<file path="src/rtl/arm_cu_pkg.sv">
// Shared definitions for the ARM-subset hardwired control unit.
// Holds the FSM state enum, the registered control-word layout, ALU opcodes,
// datapath select codes and condition-code encodings.
package arm_cu_pkg;

  typedef enum logic [3:0] {
    ST_RST,
    ST_F1,
    ST_F2,
    ST_F3,
    ST_DEC,
    ST_DP,
    ST_LSA,
    ST_LSM,
    ST_LSW,
    ST_BL,
    ST_BR
  } state_t;

  // Every datapath control line, registered together as one word.
  typedef struct packed {
    logic [1:0] dss;
    logic [1:0] wra;
    logic [1:0] sra;
    logic [1:0] srb;
    logic [1:0] sise;
    logic [1:0] salub;
    logic [3:0] alua;
    logic       mfa;
    logic       rw_ram;
    logic       salu;
    logic       rf_rw;
    logic       ssab;
    logic       ssop;
    logic       sma;
    logic       sta;
    logic       mar_en;
    logic       sr_en;
    logic       mdr_en;
    logic       ir_en;
    logic       sht_en;
    logic       ise_en;
    logic       sgn_en;
    logic       clr;
  } ctrl_t;

  // ALU opcodes (ARM data-processing encoding)
  localparam logic [3:0] ALU_AND = 4'b0000;
  localparam logic [3:0] ALU_EOR = 4'b0001;
  localparam logic [3:0] ALU_SUB = 4'b0010;
  localparam logic [3:0] ALU_RSB = 4'b0011;
  localparam logic [3:0] ALU_ADD = 4'b0100;
  localparam logic [3:0] ALU_CMP = 4'b1010;
  localparam logic [3:0] ALU_MOV = 4'b1101;

  // Register-file write-data source
  localparam logic [1:0] DSS_ALU = 2'b00;
  localparam logic [1:0] DSS_MDR = 2'b01;
  localparam logic [1:0] DSS_PA  = 2'b10;

  // Write-register select
  localparam logic [1:0] WRA_RD = 2'b00;
  localparam logic [1:0] WRA_RN = 2'b01;
  localparam logic [1:0] WRA_PC = 2'b10;
  localparam logic [1:0] WRA_LR = 2'b11;

  // Port-A register select
  localparam logic [1:0] SRA_RN = 2'b00;
  localparam logic [1:0] SRA_RD = 2'b01;
  localparam logic [1:0] SRA_PC = 2'b10;
  localparam logic [1:0] SRA_RM = 2'b11;

  // Port-B register select
  localparam logic [1:0] SRB_RM = 2'b00;
  localparam logic [1:0] SRB_RD = 2'b01;
  localparam logic [1:0] SRB_PC = 2'b10;
  localparam logic [1:0] SRB_RS = 2'b11;

  // Extender mode
  localparam logic [1:0] SISE_IMM8ROT = 2'b00;
  localparam logic [1:0] SISE_SHREG   = 2'b01;
  localparam logic [1:0] SISE_IMM12   = 2'b10;
  localparam logic [1:0] SISE_IMM24   = 2'b11;

  // ALU B operand source
  localparam logic [1:0] SALUB_PB   = 2'b00;
  localparam logic [1:0] SALUB_ISE  = 2'b01;
  localparam logic [1:0] SALUB_FOUR = 2'b10;
  localparam logic [1:0] SALUB_MDR  = 2'b11;

  // Condition codes
  localparam logic [3:0] COND_EQ = 4'h0;
  localparam logic [3:0] COND_NE = 4'h1;
  localparam logic [3:0] COND_CS = 4'h2;
  localparam logic [3:0] COND_CC = 4'h3;
  localparam logic [3:0] COND_MI = 4'h4;
  localparam logic [3:0] COND_PL = 4'h5;
  localparam logic [3:0] COND_VS = 4'h6;
  localparam logic [3:0] COND_VC = 4'h7;
  localparam logic [3:0] COND_HI = 4'h8;
  localparam logic [3:0] COND_LS = 4'h9;
  localparam logic [3:0] COND_GE = 4'hA;
  localparam logic [3:0] COND_LT = 4'hB;
  localparam logic [3:0] COND_GT = 4'hC;
  localparam logic [3:0] COND_LE = 4'hD;
  localparam logic [3:0] COND_AL = 4'hE;
  localparam logic [3:0] COND_NV = 4'hF;

endpackage

</file>
<file path="src/rtl/arm_control_unit_cond_check.sv">
// Combinational ARM condition evaluator.
// Ports: cond (IR[31:28]), flags ({N,Z,C}); pass = 1 when the instruction executes.
// V is not tracked, so it is taken as 0; NV never executes.
module cond_check
  import arm_cu_pkg::*;
(
  input  logic [3:0] cond,
  input  logic [2:0] flags,
  output logic       pass
);

  logic n, z, c;
  assign n = flags[2];
  assign z = flags[1];
  assign c = flags[0];

  always_comb begin
    pass = 1'b0;
    case (cond)
      COND_EQ: pass = z;
      COND_NE: pass = ~z;
      COND_CS: pass = c;
      COND_CC: pass = ~c;
      COND_MI: pass = n;
      COND_PL: pass = ~n;
      COND_VS: pass = 1'b0;
      COND_VC: pass = 1'b1;
      COND_HI: pass = c & ~z;
      COND_LS: pass = ~c | z;
      COND_GE: pass = ~n;       // N == V with V = 0
      COND_LT: pass = n;
      COND_GT: pass = ~z & ~n;
      COND_LE: pass = z | n;
      COND_AL: pass = 1'b1;
      default: pass = 1'b0;     // NV
    endcase
  end

endmodule

</file>
<file path="src/rtl/arm_control_unit.sv">
// Hardwired FSM control unit for the ARM-subset datapath.
// Inputs: CLK, RESET (sync, active-high), IR_Out (instruction), MFC (memory
// done), Flags ({N,Z,C}). Outputs: register/ALU/extender selects, memory
// handshake (MFA, RW_RAM), load/enable strobes and CLR, all registered.
module arm_control_unit (
  input  logic        CLK,
  input  logic        RESET,
  input  logic [31:0] IR_Out,
  input  logic        MFC,
  input  logic [2:0]  Flags,
  output logic [1:0]  DSS,
  output logic [1:0]  WRA,
  output logic [1:0]  SRA,
  output logic [1:0]  SRB,
  output logic [1:0]  SISE,
  output logic [1:0]  SALUB,
  output logic [3:0]  ALUA,
  output logic        MFA,
  output logic        RW_RAM,
  output logic        SALU,
  output logic        RF_RW,
  output logic        SSAB,
  output logic        SSOP,
  output logic        SMA,
  output logic        STA,
  output logic        MAR_EN,
  output logic        SR_EN,
  output logic        MDR_EN,
  output logic        IR_EN,
  output logic        SHT_EN,
  output logic        ISE_EN,
  output logic        SGN_EN,
  output logic        CLR
);

  import arm_cu_pkg::*;

  state_t state, next_state;
  ctrl_t  ctrl, next_ctrl;
  logic   cond_pass;
  logic   unused_ir_bits;

  assign unused_ir_bits = ^{IR_Out[19:5], IR_Out[3:0]};

  cond_check u_cond_check (
    .cond  (IR_Out[31:28]),
    .flags (Flags),
    .pass  (cond_pass)
  );

  always_comb begin
    next_state = state;
    case (state)
      ST_RST: next_state = ST_F1;
      ST_F1:  next_state = ST_F2;
      ST_F2:  if (MFC) next_state = ST_F3;
      ST_F3:  next_state = ST_DEC;
      ST_DEC: begin
        if (!cond_pass)                  next_state = ST_F1;
        else if (IR_Out[27:26] == 2'b00) next_state = ST_DP;
        else if (IR_Out[27:26] == 2'b01) next_state = ST_LSA;
        else if (IR_Out[27:25] == 3'b101) next_state = IR_Out[24] ? ST_BL : ST_BR;
        else                             next_state = ST_F1;
      end
      ST_DP:  next_state = ST_F1;
      ST_LSA: next_state = ST_LSM;
      ST_LSM: if (MFC) next_state = IR_Out[20] ? ST_LSW : ST_F1;
      ST_LSW: next_state = ST_F1;
      ST_BL:  next_state = ST_BR;
      ST_BR:  next_state = ST_F1;
      default: next_state = ST_RST;
    endcase
  end

  // Outputs are decoded from the state being entered and registered with it,
  // so they are Moore outputs of the current state without a decode delay.
  always_comb begin
    next_ctrl = '0;
    case (next_state)
      ST_RST: next_ctrl.clr = 1'b1;
      ST_F1: begin
        next_ctrl.sra    = SRA_PC;
        next_ctrl.sma    = 1'b1;
        next_ctrl.mar_en = 1'b1;
      end
      ST_F2: begin
        next_ctrl.mfa    = 1'b1;
        next_ctrl.rw_ram = 1'b1;
        next_ctrl.mdr_en = 1'b1;
        next_ctrl.ir_en  = 1'b1;
      end
      ST_F3: begin
        next_ctrl.sra   = SRA_PC;
        next_ctrl.salub = SALUB_FOUR;
        next_ctrl.alua  = ALU_ADD;
        next_ctrl.wra   = WRA_PC;
        next_ctrl.rf_rw = 1'b1;
      end
      ST_DEC: begin
        next_ctrl.ise_en = 1'b1;
        next_ctrl.sht_en = 1'b1;
        next_ctrl.ssab   = IR_Out[4];
        next_ctrl.ssop   = IR_Out[25];
        if (IR_Out[27:26] == 2'b00)
          next_ctrl.sise = IR_Out[25] ? SISE_IMM8ROT : SISE_SHREG;
        else if (IR_Out[27:26] == 2'b01)
          next_ctrl.sise = IR_Out[25] ? SISE_SHREG : SISE_IMM12;
        else if (IR_Out[27:25] == 3'b101)
          next_ctrl.sise = SISE_IMM24;
        next_ctrl.sgn_en = (IR_Out[27:25] == 3'b101);
      end
      ST_DP: begin
        next_ctrl.salub = SALUB_ISE;
        next_ctrl.sise  = IR_Out[25] ? SISE_IMM8ROT : SISE_SHREG;
        next_ctrl.alua  = IR_Out[24:21];
        next_ctrl.rf_rw = (IR_Out[24:23] != 2'b10);  // compare/test ops only set flags
        next_ctrl.sr_en = IR_Out[20];
      end
      ST_LSA: begin
        next_ctrl.salub  = SALUB_ISE;
        next_ctrl.sise   = IR_Out[25] ? SISE_SHREG : SISE_IMM12;
        next_ctrl.alua   = IR_Out[23] ? ALU_ADD : ALU_SUB;
        next_ctrl.mar_en = 1'b1;
        if (!IR_Out[20]) begin
          next_ctrl.srb    = SRB_RD;
          next_ctrl.sta    = 1'b1;
          next_ctrl.mdr_en = 1'b1;
        end
      end
      ST_LSM: begin
        next_ctrl.mfa    = 1'b1;
        next_ctrl.rw_ram = IR_Out[20];
        next_ctrl.mdr_en = IR_Out[20];
      end
      ST_LSW: begin
        next_ctrl.dss   = DSS_MDR;
        next_ctrl.rf_rw = 1'b1;
      end
      ST_BL: begin
        next_ctrl.sra   = SRA_PC;
        next_ctrl.dss   = DSS_PA;
        next_ctrl.wra   = WRA_LR;
        next_ctrl.rf_rw = 1'b1;
      end
      ST_BR: begin
        next_ctrl.sra    = SRA_PC;
        next_ctrl.salub  = SALUB_ISE;
        next_ctrl.sise   = SISE_IMM24;
        next_ctrl.sgn_en = 1'b1;
        next_ctrl.alua   = ALU_ADD;
        next_ctrl.wra    = WRA_PC;
        next_ctrl.rf_rw  = 1'b1;
      end
      default: next_ctrl = '0;
    endcase
  end

  always_ff @(posedge CLK) begin
    if (RESET) begin
      state    <= ST_RST;
      ctrl     <= '0;
      ctrl.clr <= 1'b1;
    end else begin
      state <= next_state;
      ctrl  <= next_ctrl;
    end
  end

  assign DSS    = ctrl.dss;
  assign WRA    = ctrl.wra;
  assign SRA    = ctrl.sra;
  assign SRB    = ctrl.srb;
  assign SISE   = ctrl.sise;
  assign SALUB  = ctrl.salub;
  assign ALUA   = ctrl.alua;
  assign MFA    = ctrl.mfa;
  assign RW_RAM = ctrl.rw_ram;
  assign SALU   = ctrl.salu;
  assign RF_RW  = ctrl.rf_rw;
  assign SSAB   = ctrl.ssab;
  assign SSOP   = ctrl.ssop;
  assign SMA    = ctrl.sma;
  assign STA    = ctrl.sta;
  assign MAR_EN = ctrl.mar_en;
  assign SR_EN  = ctrl.sr_en;
  assign MDR_EN = ctrl.mdr_en;
  assign IR_EN  = ctrl.ir_en;
  assign SHT_EN = ctrl.sht_en;
  assign ISE_EN = ctrl.ise_en;
  assign SGN_EN = ctrl.sgn_en;
  assign CLR    = ctrl.clr;

endmodule

</file>
<file path="config.mk">
export PLATFORM = ihp-sg13g2
export DESIGN_NAME = arm_control_unit
export DESIGN_NICKNAME = d
export VERILOG_FILES = /design/src/rtl/arm_cu_pkg.sv /design/src/rtl/arm_control_unit_cond_check.sv /design/src/rtl/arm_control_unit.sv
export SDC_FILE = /design/constraint.sdc
export NUM_CORES = 1
export LEC_CHECK = 0
export ABC_CLOCK_PERIOD_IN_PS = 1700
export BUFFER_PORTS_ARGS = -buffer_cell sg13g2_buf_4
export CAP_MARGIN = 20
export CORE_AREA = 18 18 95 98
export CTS_BUF_LIST = sg13g2_buf_2
export CTS_CLUSTER_SIZE = 5
export DETAILED_ROUTE_END_ITERATION = 8
export DIE_AREA = 0 0 113 116
export PLACE_DENSITY = 0.84
export SYNTH_ARGS = -nofsm -noshare
export SYNTH_HDL_FRONTEND = slang
export SYNTH_SLANG_ARGS = --single-unit
</file>
<file path="constraint.sdc">
create_clock -name CLK -period 1.7 [get_ports CLK]
set_clock_uncertainty 0.15 [all_clocks]
set_input_delay 0.34 -clock CLK [delete_from_list [all_inputs] [get_ports CLK]]
set_output_delay 0.34 -clock CLK [all_outputs]
set_load 0.03 [all_outputs]
</file>
---- Word-level counts from Yosys, hierarchy flattened ----
Index checks and enable logic that the tools add are counted.
storage, ports and cells
  register bits ........................... 36
  output and inout port bits .............. 32
  word-level logic and storage cells ...... 117
cells by class
  eq/ne operators ......................... 36
  muxes and demuxes ....................... 32
  bitwise gates (word level) .............. 10
  reduce and logical (&&, ||, !) cells .... 15
operators by type and width
  cell                  count
  $eq A4 B4 Y1 const B  13
  $eq A4 B3 Y1 const B  11
  $pmux W4 S8           1
  $mux W4               7
  $eq A4 B2 Y1 const B  6
  $pmux W6 S4           1
  $reduce_or A2 Y1      8
  $mux W2               7
  $eq A4 B1 Y1 const B  3
  $logic_not A4 Y1      3
  $pmux W2 S2           3
  $reduce_or A4 Y1      3
  $pmux W1 S11          1
  $pmux W2 S4           1
  $mux W1               7
  $not A1 Y1            6
  $pmux W1 S2           2
  $eq A3 B3 Y1 const B  1
  $mux W3               1
  $pmux W1 S3           1
  $and A1 B1 Y1         2
  $eq A2 B1 Y1 const B  1
  $logic_not A2 Y1      1
  $ne A2 B2 Y1 const B  1
  $or A1 B1 Y1          2

---- Logic depth before layout (Yosys ltp) ----
Gate-level depths: netlist of the first run.
  depth in word-level cells ............... 9
  mapped depth ............................ 9

---- Hierarchy ----
Synthesis of the first run repeated with hierarchy kept, for this count alone.
unflattened totals
  cells, all modules ...................... 179
  area total of the unflattened synthesis .. 2906.5 um^2
modules (own cells, without submodules)
  module            instances  cells each  area an instance (um^2)  sequential area each (um^2)
  arm_control_unit  1          155         2667.1                   1518.7
  cond_check        1          24          239.5                    0.0

---- Worst setup path before layout of the first run ----
Ideal clock, no wire load.
  path type ............................... input to register
  start ................................... input port IR_Out[26]
  end ..................................... register ctrl, in the netlist MFA
  library setup time ...................... 0.126 ns
  arrival time ............................ 1.246 ns
  data required time ...................... 1.424 ns
  slack ................................... 0.177 ns
  stages .................................. 7
  path buffers ............................ 0
  path through ............................ nand3b_1 o21ai_1 nand3b_1 a21o_1 nand3_1 nand4_1 a21oi_1
on the way
  cells in the longest elaborated chain, start to end .. 8
ends and longest elaborated chain
  element                                              line                     RTL
  from (decl)                                          arm_control_unit.sv:8    input logic [31:0] IR_Out,
  $eq A3 B3 Y1                                         arm_control_unit.sv:62   else if (IR_Out[27:25] == 3'b101) next_state = IR_Out[24] ? ST_BL : ST_BR;
  $mux W4                                              arm_control_unit.sv:62
  $mux W4                                              arm_control_unit.sv:61   else if (IR_Out[27:26] == 2'b01) next_state = ST_LSA;
  $mux W4 *                                            arm_control_unit.sv:60   else if (IR_Out[27:26] == 2'b00) next_state = ST_DP;
  $mux W4 *                                            arm_control_unit.sv:59   if (!cond_pass) next_state = ST_F1;
  $pmux W4 S8 *                                        arm_control_unit.sv:53   case (state)
  $eq A4 B3 Y1 / $eq A4 B2 Y1 (equally long branches)  arm_control_unit.sv:79   case (next_state)
  $pmux W2 S2 *                                        arm_control_unit.sv:79
  to (signal assigned)                                 arm_control_unit.sv:165  ctrl <= next_ctrl;
  to (decl)                                            arm_control_unit.sv:39   ctrl_t ctrl, next_ctrl;
Every way passes the cells marked *; elsewhere a longest branch is shown, timed or not.
A chain may end at the register's enable or synchronous reset.

---- Worst setup path in the final report of the first run ----
  start ................................... register state[2]
  end ..................................... register ctrl, in the netlist RW_RAM
on the way
  cells in the longest elaborated chain, start to end .. 5
ends and longest elaborated chain
  element                                              line                     RTL
  from (decl)                                          arm_control_unit.sv:38   state_t state, next_state;
  from (signal assigned)                               arm_control_unit.sv:164  state <= next_state;
  $eq A4 B4 Y1, or another cell as far along           arm_control_unit.sv:53
  $reduce_or A4 Y1 (no source line)                    -
  $pmux W4 S8 *                                        arm_control_unit.sv:53
  $eq A4 B3 Y1 / $eq A4 B2 Y1 (equally long branches)  arm_control_unit.sv:79
  $pmux W2 S2 *                                        arm_control_unit.sv:79
Marked as above.

==> results of run 1 <==
## layout make-up
class,instances,share of cell area (%)
Tie cell,34,6.19
Sequential cell,31,38.1
Clock buffer,9,2.05
Multi-Input combinational cell,134,32.6
Timing Repair Buffer,63,20.1
Inverter,6,0.820
Clock inverter,1,0.137
## power by group
part	internal, mW	switching, mW
clock network	0.105	0.161
registers	1.03	0.0123
logic	0.0991	0.135
total	1.23	0.308
## synth_stat cells, types with 3 or more instances
cell / n / area, sq um
sg13g2_dfrbpq_1: 31 / 1520
sg13g2_a21oi_1: 20 / 181
sg13g2_and2_1: 15 / 136
sg13g2_o21ai_1: 14 / 127
sg13g2_nand2_1: 11 / 79.8
sg13g2_nand3_1: 11 / 99.8
sg13g2_nor2_1: 11 / 79.8
sg13g2_buf_1: 8 / 58.1
sg13g2_nand2b_1: 8 / 72.6
sg13g2_nor3_1: 7 / 63.5
sg13g2_inv_1: 6 / 32.7
sg13g2_nand4_1: 6 / 65.3
sg13g2_nor2b_1: 6 / 54.4
sg13g2_and4_1: 5 / 72.6
sg13g2_nand3b_1: 4 / 50.8
sg13g2_a21o_1: 3 / 38.1
sg13g2_and3_1: 3 / 38.1
## registers in the layout (all words and copies together), names as in the netlist, 2 cells and up
register / cells
ALUA: 4
DSS: 2
SALUB: 2
SISE: 2
WRA: 2
state: 4
## cell usage in the layout (no fill, tap or decap), types with 2 or more instances in the layout
cell type,n
sg13g2_a21oi_1,20
sg13g2_tiehi,31
sg13g2_and4_1,5
sg13g2_buf_1,15
sg13g2_nand4_1,6
sg13g2_nand3_1,11
sg13g2_nor2_1,11
sg13g2_nand3b_1,4
sg13g2_and3_1,3
sg13g2_inv_1,7
sg13g2_nor4_1,2
sg13g2_nor3_2,2
sg13g2_nor3_1,6
sg13g2_nor2b_1,6
sg13g2_tielo,3
sg13g2_nand2b_1,8
sg13g2_and2_1,15
sg13g2_buf_2,10
sg13g2_o21ai_1,14
sg13g2_a21o_1,3
sg13g2_dfrbpq_1,31
sg13g2_buf_4,47
sg13g2_nand2_1,11
## metal layers
| layer | track usage [%] | vias up | wire length, microns | part of all wire (%) |
|---|---|---|---|---|
| Metal2 | 16.4 | 617 | 3210 | 57 |
| Metal5 | 0 | - | 0 | 0 |
| Metal1 | - | 818 | - | - |
| Metal3 | 9.40 | 29 | 2280 | 41 |
| Metal4 | 0.282 | 0 | 127 | 2.3 |
## cells by family after synthesis
kind of cell / after synthesis / share of synthesized area [%]
buf+inv: 15 / 3.59
compound gates: 38 / 12.2
xor+xnor: 1 / 0.495
simple gates: 94 / 30.8
mux: 1 / 0.619
flops: 31 / 51.8
other cells: 2 / 0.495
## final timing paths
| check | slack (ps) | startpoint | to |
|---|---|---|---|
| worst max register to register | 180 | state[2] | RW_RAM |
| worst min-delay path | 100 | RESET | SSOP |
| worst max-delay path | 180 | state[2] | RW_RAM |
| worst min register to register | 230 | state[3] | CLR |
## repair_timing
item,4_1_cts,5_1_grt
setup endpoints to repair,0,5
gates resized for setup,0,1
endpoints found under the hold margin,0,0
setup buffers,0,0
==> results.txt, run 1 <==
----------------------------------------------------
[Critical path]
  Slowest stage delay, CP ... 240 ps
  Most common cell on crit path ... sg13g2_nand4_1
  Crit path DAT ... around 1500 ps
  Biggest fanout along the worst timing path ... 6
  Cell with the biggest individual delay on the critical path ... sg13g2_dfrbpq_1
  Total stage count of the critical path ... 7
  R2R cell count ... 7
  Crit path capture type ... flop
  Critical Setup Path Class ... flop to flop
  Top Family by Delay on Critical Path ... simple AND/OR/NAND/NOR gates
  CP Cell Sequence ... nand2b_1 -> nor3_2 -> and2_1 -> nand4_1 -> nand3_1 -> nand4_1 -> a21oi_1
  WP buf/inv ... 0
  CP startpoint kind ... flop
  WP data required ... 1650 ps

[CTS]
  Post-cts hold buffer count ... 0
  Worst-path clk slew ... 50 ps
  CTS HTree Levels ... 3
  Library cell used as clock root buffer ... sg13g2_buf_2
  Clock sink total ... 31
  Longest Clk Path Bufs ... 2
  CTS tree ... built
  Clock insertion delay at the later pin of the skew report ... around 240 ps
  Number of buffers added by the clock tree synthesis step ... 9

[Drt]
  Number of DRC violations after detailed-routing iteration 0 ... between 100 and 150
  Drt drc ... 0
  Total via count in the routed design ... 1464
  Aggregate routed wire length ... 5.61 mm
  Number of detailed-route iterations in the first pass ... 4
  Via density per instance ... around 5.3
  Post-route ant nets ... 0
  Routed length per instance ... about 20 microns

[Timing]
  Number of setup violations in the final report ... 0
  Max-slew violation count ... 0
  Count of endpoints failing hold in the final timing report ... 0
  Transition time of the tightest slew-check pin ... 274 ps
  Final worst-path setup slack ... 182 ps
  Unrepaired setup endpoints after global routing ... no
  Final critical delay including setup and external delays ... between 1500 and 2000 ps
  Pins over their fanout limit ... 0
  F_max ... ~660 MHz
  Slew Limit Headroom ... 89.1%
  Total Neg Setup Slack ... 0 ps
  Worst hold-check slack ... 104 ps
  Final Cycle Share ... between 80% and 90%

[Place]
  Routability congestion estimate from global placement ... 0.486
  Port Buffer Count ... 47
  Post-placement setup slack ... -11.9 ps
  Dpl hpwl ... 4.53 mm
  DP Area ... between 3000 and 4000 sq um
  Total placed cells including tap cells ... 268

[Die]
  Die X ... about 110 microns
  Site Rows ... 20
  I/O pin count ... 70
  Full die area ... 13100 sq um
  Std-Cell Core Area ... 5770 sq um
  Initial core utilization ... 50.8%
  Number of well taps ... 0
  Die Span Y ... 116 microns

[GRT]
  Initial antenna violation count ... 0
  Maximum number of pins on one net before global-route repair ... 9
  Congestion Overflow GR ... 0
  Via count of the first global-routing pass ... 1481
  All-layer global routing usage ... 6.33%
  Global-route wire length before repair ... approximately 9.1 mm

[Run status]
  Status ... complete, no violations

[Yosys]
  Post-Syn Area ... 2930 sq um
  Warning count from the yosys run ... 1
  Library cells used by synthesis ... 29
  Register bit total from synthesis ... 31
  Fraction of the yosys area taken by sequential cells ... 51.8%
  Post-synthesis area per instance ... 16.1 sq um
  Ys flop type ... sg13g2_dfrbpq_1
  Post-synthesis instance total ... 182

[Layout]
  Number of fill cells in the layout ... about 280
  Final non-filler cell total ... 278
  Diodes inserted ... 0
  Syn-to-layout area delta ... 36.0%
  Footprint of the multi-input gates ... around 1300 sq um
  Design Area, Final ... 3980 sq um
  Layout Utilization ... 69.1%
  Nets@finish ... about 320
  Sequential cell area in the final layout ... 1520 sq um
  Share of layout cells above drive strength 1 ... 21.9%

[Pwr]
  Worst IR Drop VDD ... 3.73 mV
  Post-layout power ... 1.54 mW
  Reported leakage power ... 137 nW
  Areal power density over the cells ... between 300 and 400 nW/um^2

[Worst hold path]
  Hold crit path type ... input port to flop
  Hold-critical path depth ... 2

[Job]
  Max-cap violations ... 0

----------------------------------------------------
No activity file was read; power rests on OpenSTA's default activity.
==> inputs of run 2 (changes only) <==
- ABC_CLOCK_PERIOD_IN_PS: 1700 -> 1300
- CORE_AREA: 18 18 95 98 -> 18 18 99 102
- DIE_AREA: 0 0 113 116 -> 0 0 117 120
- PLACE_DENSITY: 0.84 -> 0.8
- clock period: 1.7 -> 1.3 ns (I/O delays scaled with it)
==> results.txt, run 2 (synthesis results as in run 1) <==
----------------------------------------------------
[Timing]
  Final critical delay including setup and external delays ... 1410 ps
  F_max ... 708 MHz
  Slew Limit Headroom ... 91.2%
  Worst hold-check slack ... around 45 ps
  Final Cycle Share ... 109%
  Transition time of the tightest slew-check pin ... 221 ps
  Unrepaired setup endpoints after global routing ... yes
  Pins over their fanout limit ... 0
  Max-slew violation count ... 0
  Number of setup violations in the final report ... 24
  Count of endpoints failing hold in the final timing report ... 0
  Final worst-path setup slack ... -112 ps

[CTS]
  CTS HTree Levels ... 3
  CTS tree ... built
  Longest Clk Path Bufs ... 2
  Clock insertion delay at the later pin of the skew report ... 240 ps
  Number of buffers added by the clock tree synthesis step ... 9
  Clock sink total ... 31
  Library cell used as clock root buffer ... sg13g2_buf_2
  Worst-path clk slew ... about 50 ps

[Job]
  Max-cap violations ... 0

[Worst hold path]
  Hold crit path type ... input port to flop

[Drt]
  Routed length per instance ... ~20 microns
  Via density per instance ... 5.40
  Post-route ant nets ... 0
  Total via count in the routed design ... 1803
  Aggregate routed wire length ... 6.74 mm
  Drt drc ... 0
  Number of detailed-route iterations in the first pass ... 4
  Number of DRC violations after detailed-routing iteration 0 ... between 150 and 200

[Critical path]
  WP data required ... ~1300 ps
  CP startpoint kind ... flop
  Most common cell on crit path ... sg13g2_o21ai_1
  Critical Setup Path Class ... flop to flop
  Crit path capture type ... flop
  Cell with the biggest individual delay on the critical path ... sg13g2_dfrbpq_2
  CP Cell Sequence ... nand2b_1 -> buf_2 -> nor4_2 -> nor2b_1 -> o21ai_1 -> nand3_1 -> buf_1 -> mux2_1 -> o21ai_1
  Biggest fanout along the worst timing path ... 3
  Top Family by Delay on Critical Path ... simple AND/OR/NAND/NOR gates
  Slowest stage delay, CP ... 190 ps
  WP buf/inv ... 2
  Crit path DAT ... around 1400 ps

[Die]
  Die X ... 117 microns
  Std-Cell Core Area ... ~6400 sq um
  Initial core utilization ... 45.8%
  I/O pin count ... 70
  Full die area ... 14000 sq um
  Site Rows ... 21
  Number of well taps ... 0
  Die Span Y ... 120 microns

[Place]
  Routability congestion estimate from global placement ... 0.514
  Post-placement setup slack ... -289 ps
  Total placed cells including tap cells ... 307
  Dpl hpwl ... 5.11 mm
  Port Buffer Count ... 47

[GRT]
  Global-route wire length before repair ... 10.2 mm
  Maximum number of pins on one net before global-route repair ... 9
  All-layer global routing usage ... 6.64%
  Initial antenna violation count ... 0
  Via count of the first global-routing pass ... 1757
  Congestion Overflow GR ... 0

[Layout]
  Number of fill cells in the layout ... 304
  Share of layout cells above drive strength 1 ... 27.8%
  Sequential cell area in the final layout ... 1530 sq um
  Commonest cells after routing, fill and taps aside ... 60 x sg13g2_buf_1, 47 x sg13g2_buf_4, 31 x sg13g2_tiehi
  Footprint of the multi-input gates ... 1380 sq um
  Final non-filler cell total ... 334
  Syn-to-layout area delta ... 55.3%
  Most frequent standard cell in the layout excluding fill and tap cells ... sg13g2_buf_1
  Diodes inserted ... 0
  Nets@finish ... roughly 370

[Pwr]
  Reported leakage power ... roughly 150 nW
  Post-layout power ... around 2.1 mW
  Worst IR Drop VDD ... approximately 3.5 mV
  Areal power density over the cells ... 460 nW/um^2

[Run status]
  Violations in the final reports ... setup timing
  Status ... finished with violations

----------------------------------------------------
run 2: cell count changes in the layout (fill, tap and decap cells not counted), moves of 3 or more:
cell             change
sg13g2_buf_2         +7
sg13g2_dfrbpq_2      +4
sg13g2_nor2_1        -3
sg13g2_buf_1        +45
sg13g2_a21oi_1       -6
sg13g2_nor2_2        +3
sg13g2_dfrbpq_1      -4
sg13g2_a21oi_2       +6
run 2: worst paths after layout:
check                   from       to  slack (ps)  depth (start not counted)
hold reg to reg     state[2]      CLR         260                          3
hold / removal    IR_Out[22]  ALUA[1]          40                          3
setup / recovery    state[3]   MDR_EN        -110                          9
setup reg to reg    state[3]   MDR_EN        -110                          9
run 2: tightest hold or removal path, cell delays in order:
cell            delay (ps)
sg13g2_buf_4            60
sg13g2_nand2_1          30
sg13g2_a21oi_1          50
run 2: layout make-up:
type | instances | share of cell area [%]
clock buffer | 9 | 1.79
clock inverter | 1 | 0.120
inverter | 6 | 0.797
multi-input combinational | 134 | 30.4
sequential | 31 | 33.5
tie | 34 | 5.42
timing repair buffer | 119 | 27.9
run 2: repair_timing:
action                                  CTS  global route
endpoints found under the setup margin   23            28
gates resized for setup                  16            14
setup buffers                             4            12
hold buffers                              0             2
pin swaps                                17            13
gates cloned                              0             0
hold endpoints to repair                  0             2
run 2: stage by stage:
step	TNS, ps	cell area (sq um)	utilization, %
2_1_floorplan	-1130	3170	-
3_3_place_gp	-5240	4190	65.4
3_5_place_dp	-5790	4190	65.4
4_1_cts	-1060	4370	68.3
5_1_grt	-4060	4550	71.1
6_report	-1590	4550	71.1
run 2: power by group:
group	switching, mW	internal (mW)	total, mW
logic	0.214	0.182	0.396
clock network	0.197	0.137	0.335
registers	0.0149	1.35	1.36
run 2: routing by layer:
metal | GRT usage, % | wire length, microns
Metal2 | 17.4 | 3380
Metal3 | 9.84 | 2710
Metal4 | 0.488 | 645
Metal5 | 0 | 0
==> inputs of run 3 (changes only) <==
- ABC_AREA: not set -> 1
- PLACE_DENSITY: 0.8 -> 0.79
==> results.txt, run 3 <==
----------------------------------------------------
[Yosys]
  Top cells by instance count after synthesis ... 44 x sg13g2_nand2_1, 31 x sg13g2_dfrbpq_1, 27 x sg13g2_nor2_1
  Post-synthesis area per instance ... 14.3 sq um
  Fraction of the yosys area taken by sequential cells ... between 50 and 60%
  Main area contributors after synthesis ... sg13g2_dfrbpq_1 53%, sg13g2_nand2_1 11%, sg13g2_nor2_1 6.8%
  Post-Syn Area ... 2880 sq um
  Most used standard cell by instance count after synthesis ... sg13g2_nand2_1
  Ys flop type ... sg13g2_dfrbpq_1
  Library cells used by synthesis ... 22
  Cell type contributing the most total cell area after synthesis ... sg13g2_dfrbpq_1
  Register bit total from synthesis ... 31
  Area share of the largest cell type after synthesis ... 52.8%
  Post-synthesis instance total ... 201
  Warning count from the yosys run ... 1

[Layout]
  Commonest cells after routing, fill and taps aside ... 67 x sg13g2_buf_1, 47 x sg13g2_buf_4, 31 x sg13g2_tiehi
  Diodes inserted ... 0
  Share of layout cells above drive strength 1 ... between 30% and 40%
  Final non-filler cell total ... 366
  Nets@finish ... 405
  Syn-to-layout area delta ... 64.4%
  Most frequent standard cell in the layout excluding fill and tap cells ... sg13g2_buf_1

[Pwr]
  Worst IR Drop VDD ... 3.68 mV
  Areal power density over the cells ... 539 nW/um^2
  Reported leakage power ... 140 nW

[CTS]
  Longest Clk Path Bufs ... 2
  Clock insertion delay at the later pin of the skew report ... 240 ps
  Library cell used as clock root buffer ... sg13g2_buf_2
  Worst-path clk slew ... 60 ps
  CTS tree ... built
  Number of buffers added by the clock tree synthesis step ... 9
  CTS HTree Levels ... 3
  Clock sink total ... 31

[Worst hold path]
  Hold path startpoint ... IR_Out[21]
  Hold crit path type ... input port to flop

[Die]
  Full die area ... 14000 sq um
  I/O pin count ... 70
  Site Rows ... 21
  Number of well taps ... 0
  Std-Cell Core Area ... 6400 sq um
  Die X ... between 100 and 150 microns
  Die Span Y ... approximately 120 microns
  Initial core utilization ... between 40% and 50%

[Drt]
  Total via count in the routed design ... 1681
  Number of detailed-route iterations in the first pass ... 4
  Post-route ant nets ... 0
  Wire length on Metal4 ... 244 microns
  Metal3 WL post-DR ... 2.47 mm
  Routed length per instance ... 18.4 microns
  Routed length on Metal2 ... 4.03 mm
  Via density per instance ... 4.59
  Aggregate routed wire length ... 6.74 mm
  Number of DRC violations after detailed-routing iteration 0 ... 104
  Drt drc ... 0

[Timing]
  Slew Limit Headroom ... between 90% and 100%
  Number of setup violations in the final report ... 22
  Total Neg Setup Slack ... -2820 ps
  Final Cycle Share ... 114%
  Count of endpoints failing hold in the final timing report ... 0
  Final worst-path setup slack ... -183 ps
  Transition time of the tightest slew-check pin ... 148 ps
  Max-slew violation count ... 0
  Unrepaired setup endpoints after global routing ... yes
  F_max ... slightly below 700 MHz
  Pins over their fanout limit ... 0
  Final critical delay including setup and external delays ... 1480 ps

[Critical path]
  Setup slack on the worst flop-to-flop path ... -180 ps
  Launch point of the critical path ... state[2]
  R2R cell count ... 13
  CP startpoint kind ... flop
  Biggest fanout along the worst timing path ... 4
  Crit path capture type ... flop
  Critical Setup Path Class ... flop to flop
  Crit path DAT ... 1450 ps
  Origin of the critical flop-to-flop path ... state[2]
  WP data required ... approximately 1300 ps
  Reg2Reg Capture Point ... RF_RW
  Crit path capture ... RF_RW

[Run status]
  Status ... finished with violations
  Violations in the final reports ... setup timing

[Place]
  Total placed cells including tap cells ... 333
  Port Buffer Count ... 47
  Routability congestion estimate from global placement ... between 0.5 and 0.6
  Dpl hpwl ... 5.09 mm

[GRT]
  Maximum number of pins on one net before global-route repair ... 9
  All-layer global routing usage ... 6.63%
  Via count of the first global-routing pass ... 1694
  Global-route wire length before repair ... around 10 mm
  Congestion Overflow GR ... 0
  Initial antenna violation count ... 0

[Job]
  Max-cap violations ... 0

----------------------------------------------------
-- run 3: worst min path at each step --
stage,to,slack (ps),cells after the start
after CTS,ALUA[0],30,3
after global routing,ALUA[0],20,3
after global placement,CLR,220,3
after floorplan,CLR,140,2
after detailed placement,CLR,220,3
final,ALUA[0],50,3
-- run 3: area by class of cell --
class | instances | area (sq um)
Fill cell | 298 | 1670
Sequential cell | 31 | 1520
Timing Repair Buffer | 129 | 1340
Multi-Input combinational cell | 133 | 1340
Tie cell | 34 | 247
Inverter | 29 | 192
Clock buffer | 9 | 81.6
Clock inverter | 1 | 5.44
-- run 3: critical path, stage by stage (launching register included) --
cell and delay (ps):
sg13g2_dfrbpq_1 190, sg13g2_nor2b_2 80, sg13g2_inv_2 50, sg13g2_nor2_2 30
sg13g2_o21ai_1 50, sg13g2_inv_1 80, sg13g2_nor3_2 120, sg13g2_nor2b_2 160
sg13g2_buf_1 90, sg13g2_nand2_2 60, sg13g2_buf_2 90, sg13g2_nor3_2 90
sg13g2_a21oi_2 60, sg13g2_nand2_1 50
-- run 3: per-layer routing --
metal,GRT usage (%),up-vias,part of all wire (%)
Metal4,0,0,3.6
Metal1,-,941,-
Metal5,0,-,0
Metal2,19.4,698,60
Metal3,8.75,42,37
-- run 3: cells by family (layout without fill, tap and decap cells) --
group / count (synthesis) / count (layout) / share of synthesized area [%]
other: 2 / 34 / 0.504
buffers and inverters: 35 / 168 / 7.63
and+or+nand+nor: 118 / 118 / 33.8
AOI/OAI and AO/OA: 14 / 14 / 4.79
DFF: 31 / 31 / 52.8
xor gates and xnor gates: 1 / 1 / 0.504
-- run 3: report_power, final --
group	internal (mW)	total [mW]	switching (mW)
logic	0.374	0.782	0.408
clock network	0.137	0.343	0.206
registers	1.40	1.42	0.0248
total	1.91	2.55	0.639
-- run 3: through the flow --
stage | power, mW | hold slack (ps) | instance area [sq um] | utilization, % | worst slack (ps)
detailed placement | 2.03 | 224 | 4220 | 65.9 | -357
floorplan | 1.74 | 140 | 3140 | - | -137
global placement | 2.02 | 222 | 4220 | 65.9 | -308
CTS | 2.48 | 33.6 | 4570 | 71.5 | -122
finish | 2.55 | 45.4 | 4730 | 73.9 | -183
global route | 2.67 | 21.7 | 4730 | 73.9 | -310
-- run 3: timing repair --
action                                  CTS  global route
hold buffers                              1             0
cloned                                    0             0
resized for setup                        42            23
setup buffers                            15            10
endpoints found under the hold margin     1             0
endpoints found under the setup margin   23            27
pin swaps                                19            22
